==> src/rtl/keypad_pkg.sv <==
// Shared types for the keypad scanner: FSM state encoding and the 4x4 legacy key map.
// Pure declarations; no clocked logic.
package keypad_pkg;

   typedef enum logic [1:0] {
      SCAN     = 2'd0,
      DEBOUNCE = 2'd1,
      PRESSED  = 2'd2,
      RELEASE  = 2'd3
   } kp_state_t;

   // Indexed by row*4+col on a 4x4 telephone-style pad.
   localparam logic [3:0] LEGACY_KEYMAP [16] = '{
      4'h1, 4'h2, 4'h3, 4'hA,
      4'h4, 4'h5, 4'h6, 4'hB,
      4'h7, 4'h8, 4'h9, 4'hC,
      4'hF, 4'h0, 4'hE, 4'hD
   };

   function automatic logic [3:0] legacy_code(input logic [3:0] idx);
      return LEGACY_KEYMAP[idx];
   endfunction

endpackage

==> src/rtl/kp_stable_counter.sv <==
// Free-running cycle counter with restart; term flags the LIMIT-th enabled cycle, then wraps.
// Single-cycle terminal flag, combinational from the current count; restart has priority over enable.
module kp_stable_counter #(
   parameter int LIMIT = 4,
   parameter int W     = $clog2(LIMIT + 1)
) (
   input  logic clk,
   input  logic rst,
   input  logic en,
   input  logic restart,
   output logic term
);

   logic [W-1:0] count;

   assign term = en && !restart && (count == W'(LIMIT - 1));

   always_ff @(posedge clk) begin
      if (rst || restart) begin
         count <= '0;
      end else if (en) begin
         count <= term ? '0 : count + W'(1);
      end
   end

endmodule

==> src/rtl/keypad_matrix_scanner.sv <==
// Scans an active-low keypad matrix, debounces one key at a time and hands out key codes.
// Row input has 2-cycle sync latency; a key arriving while the previous code is unconsumed is dropped and flagged.
module keypad_matrix_scanner
   import keypad_pkg::*;
#(
   parameter int ROWS       = 4,
   parameter int COLS       = 4,
   parameter int SCAN_DIV   = 1000,
   parameter int DEB_CYCLES = 20000,
   parameter int LEGACY_MAP = 1,
   parameter int CODE_W     = 7
) (
   input  logic              Clk,
   input  logic              Rst,
   input  logic [ROWS-1:0]   Row,
   output logic [COLS-1:0]   Col,
   output logic [CODE_W-1:0] Key_code,
   output logic              Key_valid,
   input  logic              Key_ready,
   output logic              Key_overflow,
   output logic              Key_down
);

   localparam int ROW_W = $clog2(ROWS);
   localparam int COL_W = $clog2(COLS);
   localparam bit USE_LEGACY = (LEGACY_MAP != 0) && (ROWS == 4) && (COLS == 4);

   kp_state_t          state;
   logic [ROWS-1:0]    row_meta;
   logic [ROWS-1:0]    row_s;
   logic [COL_W-1:0]   col_idx;
   logic [ROW_W-1:0]   key_row;
   logic [COL_W-1:0]   key_col;
   logic [ROWS-1:0]    deb_pat;

   logic               row_any;
   logic [ROW_W-1:0]   low_row;
   logic [COL_W-1:0]   col_nxt;
   logic [COLS-1:0]    col_nxt_drive;
   logic [CODE_W-1:0]  code_calc;
   int                 key_idx;

   logic               dwell_en;
   logic               dwell_restart;
   logic               dwell_term;
   logic               deb_en;
   logic               deb_restart;
   logic               deb_term;

   assign row_any = (row_s != '1);

   always_comb begin
      low_row = '0;
      for (int r = ROWS - 1; r >= 0; r--) begin
         if (!row_s[r]) low_row = ROW_W'(r);
      end
   end

   assign col_nxt       = (col_idx == COL_W'(COLS - 1)) ? '0 : col_idx + COL_W'(1);
   assign col_nxt_drive = ~(COLS'(1) << col_nxt);

   always_comb begin
      key_idx = int'(key_row) * COLS + int'(key_col);
      if (USE_LEGACY) code_calc = CODE_W'(legacy_code(key_idx[3:0]));
      else            code_calc = CODE_W'(key_idx);
   end

   // The debounce counter only runs while the pattern it is qualifying holds; anything else restarts it.
   assign dwell_en      = (state == SCAN);
   assign dwell_restart = !dwell_en;
   assign deb_en        = ((state == DEBOUNCE) && (row_s == deb_pat)) ||
                          ((state == RELEASE)  && !row_any);
   assign deb_restart   = !deb_en;

   kp_stable_counter #(.LIMIT(SCAN_DIV)) u_dwell (
      .clk     (Clk),
      .rst     (Rst),
      .en      (dwell_en),
      .restart (dwell_restart),
      .term    (dwell_term)
   );

   kp_stable_counter #(.LIMIT(DEB_CYCLES)) u_debounce (
      .clk     (Clk),
      .rst     (Rst),
      .en      (deb_en),
      .restart (deb_restart),
      .term    (deb_term)
   );

   always_ff @(posedge Clk) begin
      if (Rst) begin
         row_meta     <= '1;
         row_s        <= '1;
         state        <= SCAN;
         col_idx      <= '0;
         Col          <= {{(COLS-1){1'b1}}, 1'b0};
         key_row      <= '0;
         key_col      <= '0;
         deb_pat      <= '1;
         Key_code     <= '0;
         Key_valid    <= 1'b0;
         Key_overflow <= 1'b0;
         Key_down     <= 1'b0;
      end else begin
         row_meta     <= Row;
         row_s        <= row_meta;
         Key_overflow <= 1'b0;

         if (Key_valid && Key_ready) Key_valid <= 1'b0;

         case (state)
            SCAN: begin
               if (dwell_term) begin
                  if (row_any) begin
                     key_row <= low_row;
                     key_col <= col_idx;
                     deb_pat <= row_s;
                     state   <= DEBOUNCE;
                  end else begin
                     col_idx <= col_nxt;
                     Col     <= col_nxt_drive;
                  end
               end
            end
            DEBOUNCE: begin
               if (row_s != deb_pat) begin
                  state   <= SCAN;
                  col_idx <= col_nxt;
                  Col     <= col_nxt_drive;
               end else if (deb_term) begin
                  state    <= PRESSED;
                  Key_down <= 1'b1;
                  // A same-cycle handshake frees the slot, so the new code can replace the old one.
                  if (!Key_valid || Key_ready) begin
                     Key_code  <= code_calc;
                     Key_valid <= 1'b1;
                  end else begin
                     Key_overflow <= 1'b1;
                  end
               end
            end
            PRESSED: begin
               if (!row_any) state <= RELEASE;
            end
            RELEASE: begin
               if (deb_term) begin
                  Key_down <= 1'b0;
                  state    <= SCAN;
                  col_idx  <= col_nxt;
                  Col      <= col_nxt_drive;
               end
            end
            default: state <= SCAN;
         endcase
      end
   end

endmodule

==> config.mk <==
export PLATFORM = asap7
export DESIGN_NAME = keypad_matrix_scanner
export DESIGN_NICKNAME = d
export VERILOG_FILES = /design/src/rtl/keypad_pkg.sv /design/src/rtl/kp_stable_counter.sv /design/src/rtl/keypad_matrix_scanner.sv
export SDC_FILE = /design/constraint.sdc
export NUM_CORES = 1
export LEC_CHECK = 0
export BUFFER_PORTS_ARGS = -buffer_cell BUFx2_ASAP7_75t_R
export CAP_MARGIN = 20
export CORE_MARGIN = 0.75
export CORE_UTILIZATION = 65
export CORNER = TC
export DETAILED_ROUTE_END_ITERATION = 8
export PLACE_DENSITY = 0.95
export SYNTH_ARGS = -nofsm -noshare
export SYNTH_HDL_FRONTEND = slang
export SYNTH_SLANG_ARGS = --single-unit
==> constraint.sdc <==
# times in ps, capacitances in fF
create_clock -name Clk -period 681 [get_ports Clk]
set_clock_uncertainty 15 [all_clocks]
set_input_delay 102.15 -clock Clk [delete_from_list [all_inputs] [get_ports Clk]]
set_output_delay 102.15 -clock Clk [all_outputs]
set_load 2 [all_outputs]
# --- Yosys cells after proc, flatten, opt, wreduce, memory -nomap -nowiden ---
# Memories as Yosys holds them, arrays and structs flattened. A register that Yosys moved wholly into a read port is not among the register bits.
# Index checks and enable logic that the tools add are counted.
totals:
  register_bits: 52
  mem_bits_ro: 64
  inputBits: 7
  out_inout_bits: 14
  word_cells: 98
  memories: 1
classes:
  addsub: 4
  n_eq_ne: 18
  n_shift: 1
  n_mux: 34
  n_bitwise: 5
  reduce_logical: 22
memory_table:
  columns: ["memory", "words", "width", "rd", "rd_ports_with_merged_regs", "write_ports", "line_no", "text"]
  rows:
  - ["(no name shown)", 16, 4, 1, 1, 0, "keypad_pkg.sv:21", "return LEGACY_KEYMAP[idx];"]
ops:
  columns: ["operator", "n"]
  rows:
  - ["2-to-1 mux 2 bit", 15]
  - ["2-to-1 mux 4 bit", 4]
  - ["adder 15 x 1 -> 15 bit, second input constant", 1]
  - ["== test 15 bit, second input constant", 1]
  - ["2-to-1 mux 15 bit", 1]
  - ["one-hot mux 4 bit (3 select lines)", 1]
  - ["adder 10 x 1 -> 10 bit, second input constant", 1]
  - ["== test 10 bit, second input constant", 1]
  - ["2-to-1 mux 10 bit", 1]
  - ["AND reduction 5 bit", 2]
  - ["2-to-1 mux 1 bit", 9]
  - ["!= test 2 x 1 -> 1 bit, second input constant", 4]
  - ["!= test 2 bit, second input constant", 4]
  - ["one-hot mux 2 bit (4 select lines)", 1]
  - ["AND reduction 4 bit", 2]
  - ["== test 2 bit, second input constant", 3]
  - ["one-hot mux 2 bit (3 select lines)", 1]
  - ["logical AND 1 bit", 5]
  - ["NOT 4 -> 5 bit", 1]
  - ["adder 4 x 2 -> 4 bit", 1]
  - ["== test 4 bit", 1]
  - ["zero test 1 bit", 4]
  - ["logical OR 1 bit", 4]
  - ["!= test 4 bit", 1]
  - ["13 further kinds", 15]

# --- Depth between registers and ports, before layout ---
# Gate-level depths: netlist of the first run.
depth:
  depth_word: 8
  mapped_depth: 7
  ltp_nobuf: 5

# --- Hierarchy ---
# From an unflattened synthesis of the first run, not the netlist that was laid out.
hier_totals:
  cells_unflattened: 307
  hier_area_um2: 39.920
modules_own_cells:
  columns: ["module", "n_inst", "cells_each", "area_per_inst_um2", "seq_area_each_um2"]
  rows:
  - ["keypad_matrix_scanner", 1, 167, 21.593, 9.040]
  - ["kp_stable_counter at u_debounce", 1, 87, 11.416, 4.374]
  - ["kp_stable_counter at u_dwell", 1, 53, 6.911, 2.916]

# --- Least setup slack after synthesis of the first run ---
# Ideal clock, no wire load.
synth_path:
  kind: "reg2reg"
  startpoint: "register u_debounce.count[0]"
  endpoint: "register u_debounce.count[13]"
  setup_ps: 17.0
  t_arrival_ps: 292.0
  required_ps: 649.0
  path_slack_ps: 357.0
  stages_incl_launch_ff: 7
  path_buffers: 1
  period_less_slack_ps: 324.0
  path_cell_list: "DFFHQNx1 -> OR5x1 -> OR5x1 -> BUFx2 -> OR3x1 -> XOR2x2 -> AND2x2"
synth_via:
  elab_chain_len: 3
  word_cells_on_any_way: 4
  cone_classes: "1 x add/sub; 1 x eq/ne; 1 x mux; 1 x reduce/logical"
synth_rtl:
  columns: ["item", "line_no", "text"]
  rows:
  - ["from (decl)", "kp_stable_counter.sv:14", "logic [W-1:0] count;"]
  - ["from (signal assigned)", "kp_stable_counter.sv:22", "count <= term ? '0 : count + W'(1);"]
  - ["parallel branches: the longest is 2 deep, another holds adder 15 x 1 -> 15 bit", null, null]
  - ["2-to-1 mux 15 bit *", "kp_stable_counter.sv:22", null]
# Every way passes the cells marked *.
# A chain may end at the register's enable or synchronous reset.

# --- Worst setup path in the final report of the first run ---
# Same ends and word-level chain as after synthesis.

==> impl_metrics.tcl, run 1 <==
set metrics [dict create \
    start_util_pct 67.19 \
    port_buffers 17 \
    design_area_um2 41.95 \
    synthesis.area_um2 39.50 \
    syn_area_per_cell_um2 0.1334 \
    max_cap_violations 0 \
    num_rows 28 \
    finalSetupViolCount 0 \
    cts_inserted_buffers 5 \
    synth_area_leaders "DFFHQNx1 41%, AND3x1 5.5%, NAND2x1 5.5%" \
    power_switching_uw 34.22 \
    place_area_um2 41.28 \
    endpoint_kind "flip-flop" \
    dieWidth_um 9.295 \
    cp_max_fo 8 \
    synth_top_area_share_pct 41.34 \
    overflow 0 \
    cts_setup_buffers 0 \
    cp.required_ps 718 \
    ir_drop_v 0.001154 \
    power_density_nw_per_um2 3521 \
    m3_length_um 285 \
    path_common_cell "OR5x1" \
    p_leak_uw 0.03715 \
    startpoint_type "flip-flop" \
    netlist_instances 296 \
    slew_headroom_pct 35.13 \
    synth_cell_types 32 \
    drc 0 \
    ys_warn_count 1 \
    fin_crit_sh_pct 50.41 \
    crit_chain "OR5x1 > OR5x1 > OR3x1 > XOR2x2 > AND2x2" \
    clock_sinks 56 \
    synth_seq_cells 56 \
    cts_root_buffer "BUFx2" \
    viasPerCell 6.846 \
    arrival_ps 381 \
    synth_top_cell_by_area "DFFHQNx1" \
    p_seq_share_pct 66.7 \
    period_needed_ps 343.3 \
    final_hold_viol_count 0 \
    num-fill-cells 287 \
    syn_to_final_growth_pct 6.202 \
    clockBufferDepth 2 \
    dr_wl_m4_um 41 \
    fmax_mhz 2913 \
    m2Wirelength_um 232 \
    place_congestion 0.5826 \
    drv_slew 0 \
    drt_iter0_drc 52 \
    antenna_left 0 \
    cpPeakStageDelay_ps 79 \
    drt_pre_antenna_iters 3 \
    cp_slowest_cell "DFFHQNx1" \
    core_area_um2 58.79 \
    routed_wl_um 572 \
    cts_resized 0 \
    clk_latency_ps 60 \
    outcome "finished, final reports clean" \
    grt_max_degree 28 \
    dieArea_um2 86.40 \
    io_pins 21 \
    hold_slack_ps 29.66 \
    finalSetupTns_ps 0 \
    p_clk_share_pct 29.1 \
    postCtsHoldBufs 0 \
    dp_hpwl_um 425.3 \
    worstHoldPathType "reg2reg" \
    vias 2485 \
    grt_pass1_wl_um 984 \
    final_common_cell "DFFHQNx1" \
    clkSlewWorstSetupHoldPaths_ps 50 \
    worstSetupPathType "reg2reg" \
    p_comb_share_pct 4.2 \
    rsz0062_at_grt "false" \
    final_nets 313 \
    multiInputGateArea_um2 20.50 \
    swShare_pct 23.17 \
    wl_per_cell_um 1.576 \
    cts_tree "done" \
    worst_pin_slew_ps 207.6 \
    grtUsageTotal_pct 8.537 \
    htreeDepth 2 \
    die_height_um 9.295 \
    final_cell_mix "56 x DFFHQNx1, 33 x INVx1, 25 x NAND2x1, 25 x AND3x1, 22 x BUFx2" \
    synth-seq-area-share_pct 41.34 \
    grt_pass1_vias 2335 \
    highest_layer "M5" \
    drive_gt1_share_pct 25.41 \
    intPower_uw 113.4 \
    antennaDiodeCount 0 \
    ff_latch_area_um2 16.33 \
]
==> per-stage QoR <==
| stage | setup slack, ps | utilization (%) | power, uW | instances |
|---|---|---|---|---|
| 6_report | 337.7 | 71.35 | 147.7 | 363 |
| 5_1_grt | 330.1 | 71.35 | 150.6 | 363 |
| 4_1_cts | 339.6 | 71.35 | 147.9 | 363 |
| 3_5_place_dp | 295.7 | 70.21 | 109.1 | 355 |
| 3_3_place_gp | 299.8 | 70.21 | 109.0 | 355 |
| 2_1_floorplan | 357.0 | - | 108.4 | 298 |
==> power by group through the flow <==
stage	clock, uW	combinational [uW]	sequential (uW)
after floorplan	0	5.57	103
after global placement	0	6.05	103
after detailed placement	0	6.14	103
after CTS	43.3	6.14	98.5
after global routing	45.5	6.43	98.6
final	43.0	6.13	98.5
==> layer usage <==
metal  track usage (%)  vias to the layer above
M7                   0                        -
M6                   0                        0
M5               2.260                        0
M4               2.206                       14
M3               17.10                      110
M2               19.86                     1328
M1                   -                     1033
==> cell type report <==
cell class	instances	area share [%]
tie	3	0.3128
inverter	33	3.441
timing repair buffer	17	2.954
sequential	56	38.93
multi-input combinational	190	48.87
tap	56	3.893
clock inverter	1	0.1738
clock buffer	7	1.425
==> logic make-up after synthesis <==
logic type | after synthesis | synth area share, %
simple gates | 122 | 28.72
flops | 56 | 41.34
compound gates | 54 | 17.50
buf+inv | 49 | 6.645
xor+xnor | 14 | 5.685
other cells | 1 | 0.1107
==> path summary, 6_finish.rpt <==
path	startpoint	endpoint	slack, ps	cells after the start
setup / recovery	u_debounce.count[0]	u_debounce.count[13]	338	5
hold reg to reg	row_meta[2]	row_s[2]	30	1
hold / removal	row_meta[2]	row_s[2]	30	1
setup reg to reg	u_debounce.count[0]	u_debounce.count[13]	338	5
==> registers in the layout, summed over array words and instances, names as in the netlist, 2 cells and up <==
signal            flops
key_row               2
row_meta              4
u_debounce.count     15
Key_code              4
col_idx               2
Col                   4
state                 2
key_col               2
deb_pat               4
u_dwell.count        10
row_s                 4
==> critical path, delay by kind of cell (launching register included) <==
kind | cells | cell delay [ps]
XOR/XNOR | 1 | 36
flip-flops | 1 | 79
AND/OR/NAND/NOR | 4 | 205
==> Yosys cell counts <==
master	n
INVx1	33
XOR2x2	8
XNOR2x2	6
OA31x2	3
BUFx2	15
OA21x2	5
AOI211x1	5
NOR2x1	11
NOR3x1	2
AND3x1	25
BUFx3	1
AOI21x1	5
OAI22x1	1
OR4x1	11
OA221x2	1
OAI21x1	6
AO32x1	2
AOI22x1	1
NAND3x1	1
AND2x2	11
TIELOx1	1
NAND2x1	25
AO21x1	13
DFFHQNx1	56
AO22x1	2
AND4x1	6
OR3x1	14
OR5x1	7
OA211x2	7
OR2x2	9
AO31x2	2
OA22x2	1
Note: power is estimated with default switching activity, not from simulation.
==> run 2, diff against run 1 <==
--- a/config.mk
+++ b/config.mk
@@ -8,10 +8,10 @@
 export BUFFER_PORTS_ARGS = -buffer_cell BUFx2_ASAP7_75t_R
 export CAP_MARGIN = 20
 export CORE_MARGIN = 0.75
-export CORE_UTILIZATION = 65
+export CORE_UTILIZATION = 60
 export CORNER = TC
 export DETAILED_ROUTE_END_ITERATION = 8
-export PLACE_DENSITY = 0.95
+export PLACE_DENSITY = 0.92
 export SYNTH_ARGS = -nofsm -noshare
 export SYNTH_HDL_FRONTEND = slang
 export SYNTH_SLANG_ARGS = --single-unit
==> constraint.sdc (replaced) <==
# times in ps, capacitances in fF
create_clock -name Clk -period 340 [get_ports Clk]
set_clock_uncertainty 15 [all_clocks]
set_input_delay 51 -clock Clk [delete_from_list [all_inputs] [get_ports Clk]]
set_output_delay 51 -clock Clk [all_outputs]
set_load 2 [all_outputs]
==> run 2 against run 1 <==
Net effect: setup slack got worse by 320 ps; count of clock-buffer cells in the layout unchanged; critical path depth unchanged; critical endpoint is now u_debounce.count[11]; largest power group unchanged; highest routed layer unchanged.
==> impl_metrics.tcl, run 2 (synthesis results as in run 1) <==
set metrics [dict create \
    hold_slack_ps 6.575 \
    antenna_left 0 \
    cp_slowest_cell "OR5x1" \
    worst_pin_slew_ps 131.7 \
    num-fill-cells 313 \
    cts_root_buffer "BUFx2" \
    startpoint_type "flip-flop" \
    period_needed_ps 326.9 \
    grt_pass1_wl_um 994 \
    routed_wl_um 600 \
    p_leak_uw 0.03957 \
    drv_slew 0 \
    endpoint_kind "flip-flop" \
    drive_gt1_share_pct 29.10 \
    grt_pass1_vias 2407 \
    cp_max_fo 6 \
    start_util_pct 62.28 \
    postCtsHoldBufs 4 \
    io_pins 21 \
    num_rows 29 \
    cp.required_ps 367 \
    cts_inserted_buffers 5 \
    grtUsageTotal_pct 8.396 \
    htreeDepth 2 \
    rsz0062_at_grt "false" \
    clockBufferDepth 2 \
    final_common_cell "DFFHQNx1" \
    worstHoldPathType "in2reg" \
    wl_per_cell_um 1.575 \
    fin_crit_sh_pct 96.15 \
    viasPerCell 6.824 \
    die_height_um 9.613 \
    fmax_mhz 3059 \
    max_cap_violations 0 \
    ir_drop_v 0.002443 \
    slew_headroom_pct 58.83 \
    dp_hpwl_um 452.8 \
    m2Wirelength_um 231 \
    antennaDiodeCount 0 \
    cts_tree "done" \
    final_nets 329 \
    drt_pre_antenna_iters 4 \
    finalSetupViolCount 0 \
    dieArea_um2 92.41 \
    final_core_util_pct 68.39 \
    grt_max_degree 18 \
    largest_register_ffs 15 \
    finalSetupTns_ps 0 \
    clk_latency_ps 59 \
    cts_resized 0 \
    multiInputGateArea_um2 20.50 \
    dr_wl_m4_um 51 \
    cpPeakStageDelay_ps 69 \
    drc 0 \
    power_density_nw_per_um2 6955 \
    clkSlewWorstSetupHoldPaths_ps 49 \
    crit_chain "OR5x1 > OR5x1 > BUFx3 > OR4x1 > AOI211x1" \
    place_congestion 0.5743 \
    arrival_ps 354 \
    top_regs "u_debounce.count (15), u_dwell.count (10)" \
    final_cell_mix "56 x DFFHQNx1, 33 x INVx1, 28 x BUFx2, 25 x NAND2x1, 25 x AND3x1" \
    m3_length_um 304 \
    overflow 0 \
    core_area_um2 63.42 \
    vias 2600 \
    syn_to_final_growth_pct 9.820 \
    dieWidth_um 9.613 \
    cts_setup_buffers 0 \
    outcome "finished, final reports clean" \
    final_hold_viol_count 0 \
    clock_sinks 56 \
    ff_latch_area_um2 16.33 \
    worstSetupPathType "reg2reg" \
    top_register "u_debounce.count" \
    path_common_cell "OR5x1" \
    drt_iter0_drc 98 \
    port_buffers 17 \
]
run 2: area by class of cell:
class / count / share of cell area, %
clock inverters: 1 / 0.1681
inverters: 33 / 3.328
tie cells: 3 / 0.3025
flip-flops and latches: 56 / 37.65
repair buffers: 33 / 5.916
clock buffers: 7 / 1.479
multi-input cells: 190 / 47.26
well taps: 58 / 3.899
run 2: worst paths after layout:
path / from / endpoint / slack (ps) / cells past startpoint
min: Row[3] / row_meta[3] / 7 / 3
max reg2reg: u_debounce.count[3] / u_debounce.count[11] / 13 / 5
max: u_debounce.count[3] / u_debounce.count[11] / 13 / 5
min reg2reg: row_meta[2] / row_s[2] / 29 / 1
run 2: through the flow:
stage | total power (uW) | worst slack [ps] | cells | cell area (um2)
global route | 309.7 | 6.623 | 381 | 43.38
global placement | 219.2 | 22.24 | 368 | 42.30
detailed placement | 219.4 | 18.24 | 368 | 42.30
floorplan | 217.1 | 16.01 | 298 | 39.58
finish | 301.7 | 13.11 | 381 | 43.38
CTS | 302.5 | 14.42 | 380 | 43.30
run 2: report_power, final:
group | leakage (uW) | total, uW | switching, uW | internal, uW
Combinational | 0.0265 | 14.4 | 7.72 | 6.67
Sequential | 0.0122 | 197 | 2.08 | 195
Clock | 0.000793 | 90.2 | 58.7 | 31.6
Total | 0.0396 | 302 | 68.5 | 233
run 2: per-layer routing:
metal  vias to the layer above  track usage [%]  part of all wire, %
M3                         115            17.22                   51
M2                        1405            18.77                   39
M7                           -                0                    0
M4                          15            2.330                  8.5
M6                           0                0                    0
M5                           0            2.434                  2.0
M1                        1065                -                    -
run 2: critical path: cells and delay by family (launching register included):
kind                   cells  cell delay (ps)
AND/OR/NAND/NOR            3              179
buffers and inverters      1               31
AO/OA/AOI/OAI              1               17
flip-flops                 1               67
==> run 3, diff against run 2 <==
==> constraint.sdc (replaced) <==
# times in ps, capacitances in fF
create_clock -name Clk -period 340 [get_ports Clk]
set_clock_uncertainty 15 [all_clocks]
set_input_delay 17 -clock Clk [delete_from_list [all_inputs] [get_ports Clk]]
set_output_delay 17 -clock Clk [all_outputs]
set_load 2 [all_outputs]
==> run 3 against run 2 <==
Net effect: global-route usage rose by 0.41 points; first-iteration DRC count down 23%; highest routed layer unchanged; hold slack improved by 0.13 ps; clock power is 1% higher.
==> impl_metrics.tcl, run 3 (synthesis results as in run 1) <==
set metrics [dict create \
    outcome "finished, final reports clean" \
    final_hold_viol_count 0 \
    cts_resized 0 \
    clkSlewWorstSetupHoldPaths_ps 49 \
    crit_chain "OR5x1 > OR5x1 > BUFx3 > OR4x1 > AOI211x1" \
    drt_pre_antenna_iters 4 \
    overflow 0 \
    clk_latency_ps 60 \
    grt_max_degree 18 \
    final_nets 343 \
    clock_sinks 56 \
    vias 2704 \
    cts_inserted_buffers 5 \
    top_regs "u_debounce.count (15), u_dwell.count (10)" \
    rsz0062_at_grt "false" \
    cts_tree "done" \
    port_buffers 17 \
    dieArea_um2 92.41 \
    top_register "u_debounce.count" \
    antenna_left 0 \
    endpoint_kind "flip-flop" \
    slew_headroom_pct 59.33 \
    final_common_cell "DFFHQNx1" \
    core_area_um2 63.42 \
    place_ws_ps 18.24 \
    drt_iter0_drc 75 \
    cpPeakStageDelay_ps 69 \
    grt_pass1_wl_um 1037 \
    cp_slowest_cell "OR5x1" \
    final_cell_mix "56 x DFFHQNx1, 42 x BUFx2, 33 x INVx1, 25 x NAND2x1, 25 x AND3x1" \
    drc 0 \
    largest_register_ffs 15 \
    ir_drop_v 0.002487 \
    startpoint_type "flip-flop" \
    htreeDepth 2 \
    path_buf_inv 1 \
    wl_per_cell_um 1.605 \
    finalSetupViolCount 0 \
    routed_wl_um 634 \
    max_cap_violations 0 \
    cts_root_buffer "BUFx2" \
    start_util_pct 62.28 \
    io_pins 21 \
    cpLargestDelayFamily "simple AND/OR/NAND/NOR gates" \
    syn_to_final_growth_pct 12.40 \
    place_congestion 0.5743 \
    ff_latch_area_um2 16.33 \
    grtUsageTotal_pct 8.802 \
    clockBufferDepth 2 \
    grt_pass1_vias 2474 \
    worstHoldPathType "in2reg" \
    worst_pin_slew_ps 130.1 \
    finalSetupTns_ps 0 \
    arrival_ps 356 \
    drive_gt1_share_pct 32.05 \
    num_rows 29 \
    antennaDiodeCount 0 \
    path_common_cell "OR5x1" \
    power_density_nw_per_um2 6876 \
    dp_hpwl_um 452.8 \
    drv_slew 0 \
    cp.required_ps 368 \
    p_leak_uw 0.04074 \
    viasPerCell 6.846 \
    dieWidth_um 9.613 \
    fmax_mhz 3049 \
    multiInputGateArea_um2 20.50 \
    cp_max_fo 6 \
    period_needed_ps 328.0 \
    num-fill-cells 298 \
    setup_ws_ps 12.03 \
    die_height_um 9.613 \
    worstSetupPathType "reg2reg" \
    fin_crit_sh_pct 96.46 \
]
==> run 3: cell count changes in the layout (fill, tap and decap cells not counted), sizes merged <==
cell  previous run  this run
BUF             40        54
==> run 3: tightest hold or removal path: stages <==
cell and delay [ps]:
BUFx2 15, BUFx2 17, BUFx2 17, OR2x2 21, BUFx2 18
==> run 3: per-stage QoR <==
stage	instances	utilization [%]	hold slack, ps	total power [uW]	area (um2)
3_3_place_gp	368	66.69	28.35	219.2	42.30
4_1_cts	395	70.00	4.984	304.9	44.40
2_1_floorplan	298	-	12.12	217.1	39.58
3_5_place_dp	368	66.69	28.51	219.4	42.30
6_report	395	70.00	6.706	305.2	44.40
5_1_grt	395	70.00	3.864	312.2	44.40
==> run 3: final timing paths <==
check | start | to | slack [ps] | depth (start not counted)
worst min-delay path | Row[3] | row_meta[3] | 7 | 5
worst max-delay path | u_debounce.count[3] | u_debounce.count[11] | 12 | 5
worst max register to register | u_debounce.count[3] | u_debounce.count[11] | 12 | 5
worst min register to register | row_meta[2] | row_s[2] | 29 | 1
==> run 3: power by group <==
| group | internal [uW] | switching [uW] | total, uW |
|---|---|---|---|
| sequential | 195 | 2.12 | 197 |
| clock | 31.6 | 59.8 | 91.3 |
| combinational | 8.41 | 8.42 | 16.9 |
==> run 3: layer usage <==
| layer | vias up | global-route usage [%] | wire length [um] |
|---|---|---|---|
| M4 | 17 | 2.330 | 50 |
| M5 | 0 | 2.530 | 14 |
| M1 | 1093 | - | - |
| M6 | 0 | 0 | 0 |
| M7 | - | 0 | 0 |
| M3 | 136 | 18.59 | 323 |
| M2 | 1458 | 19.18 | 245 |
==> run 3: final cells by class <==
class,count,share of cell area (%)
multi-input cells,190,46.17
flip-flops and latches,56,36.78
repair buffers,47,8.079
well taps,58,3.810
inverters,33,3.251
clock buffers,7,1.445
tie cells,3,0.2956
clock inverters,1,0.1642
==> run 3: repair_timing <==
action                    CTS  global route
setup buffers               0             0
hold buffers               19             0
hold endpoints to repair   16             0
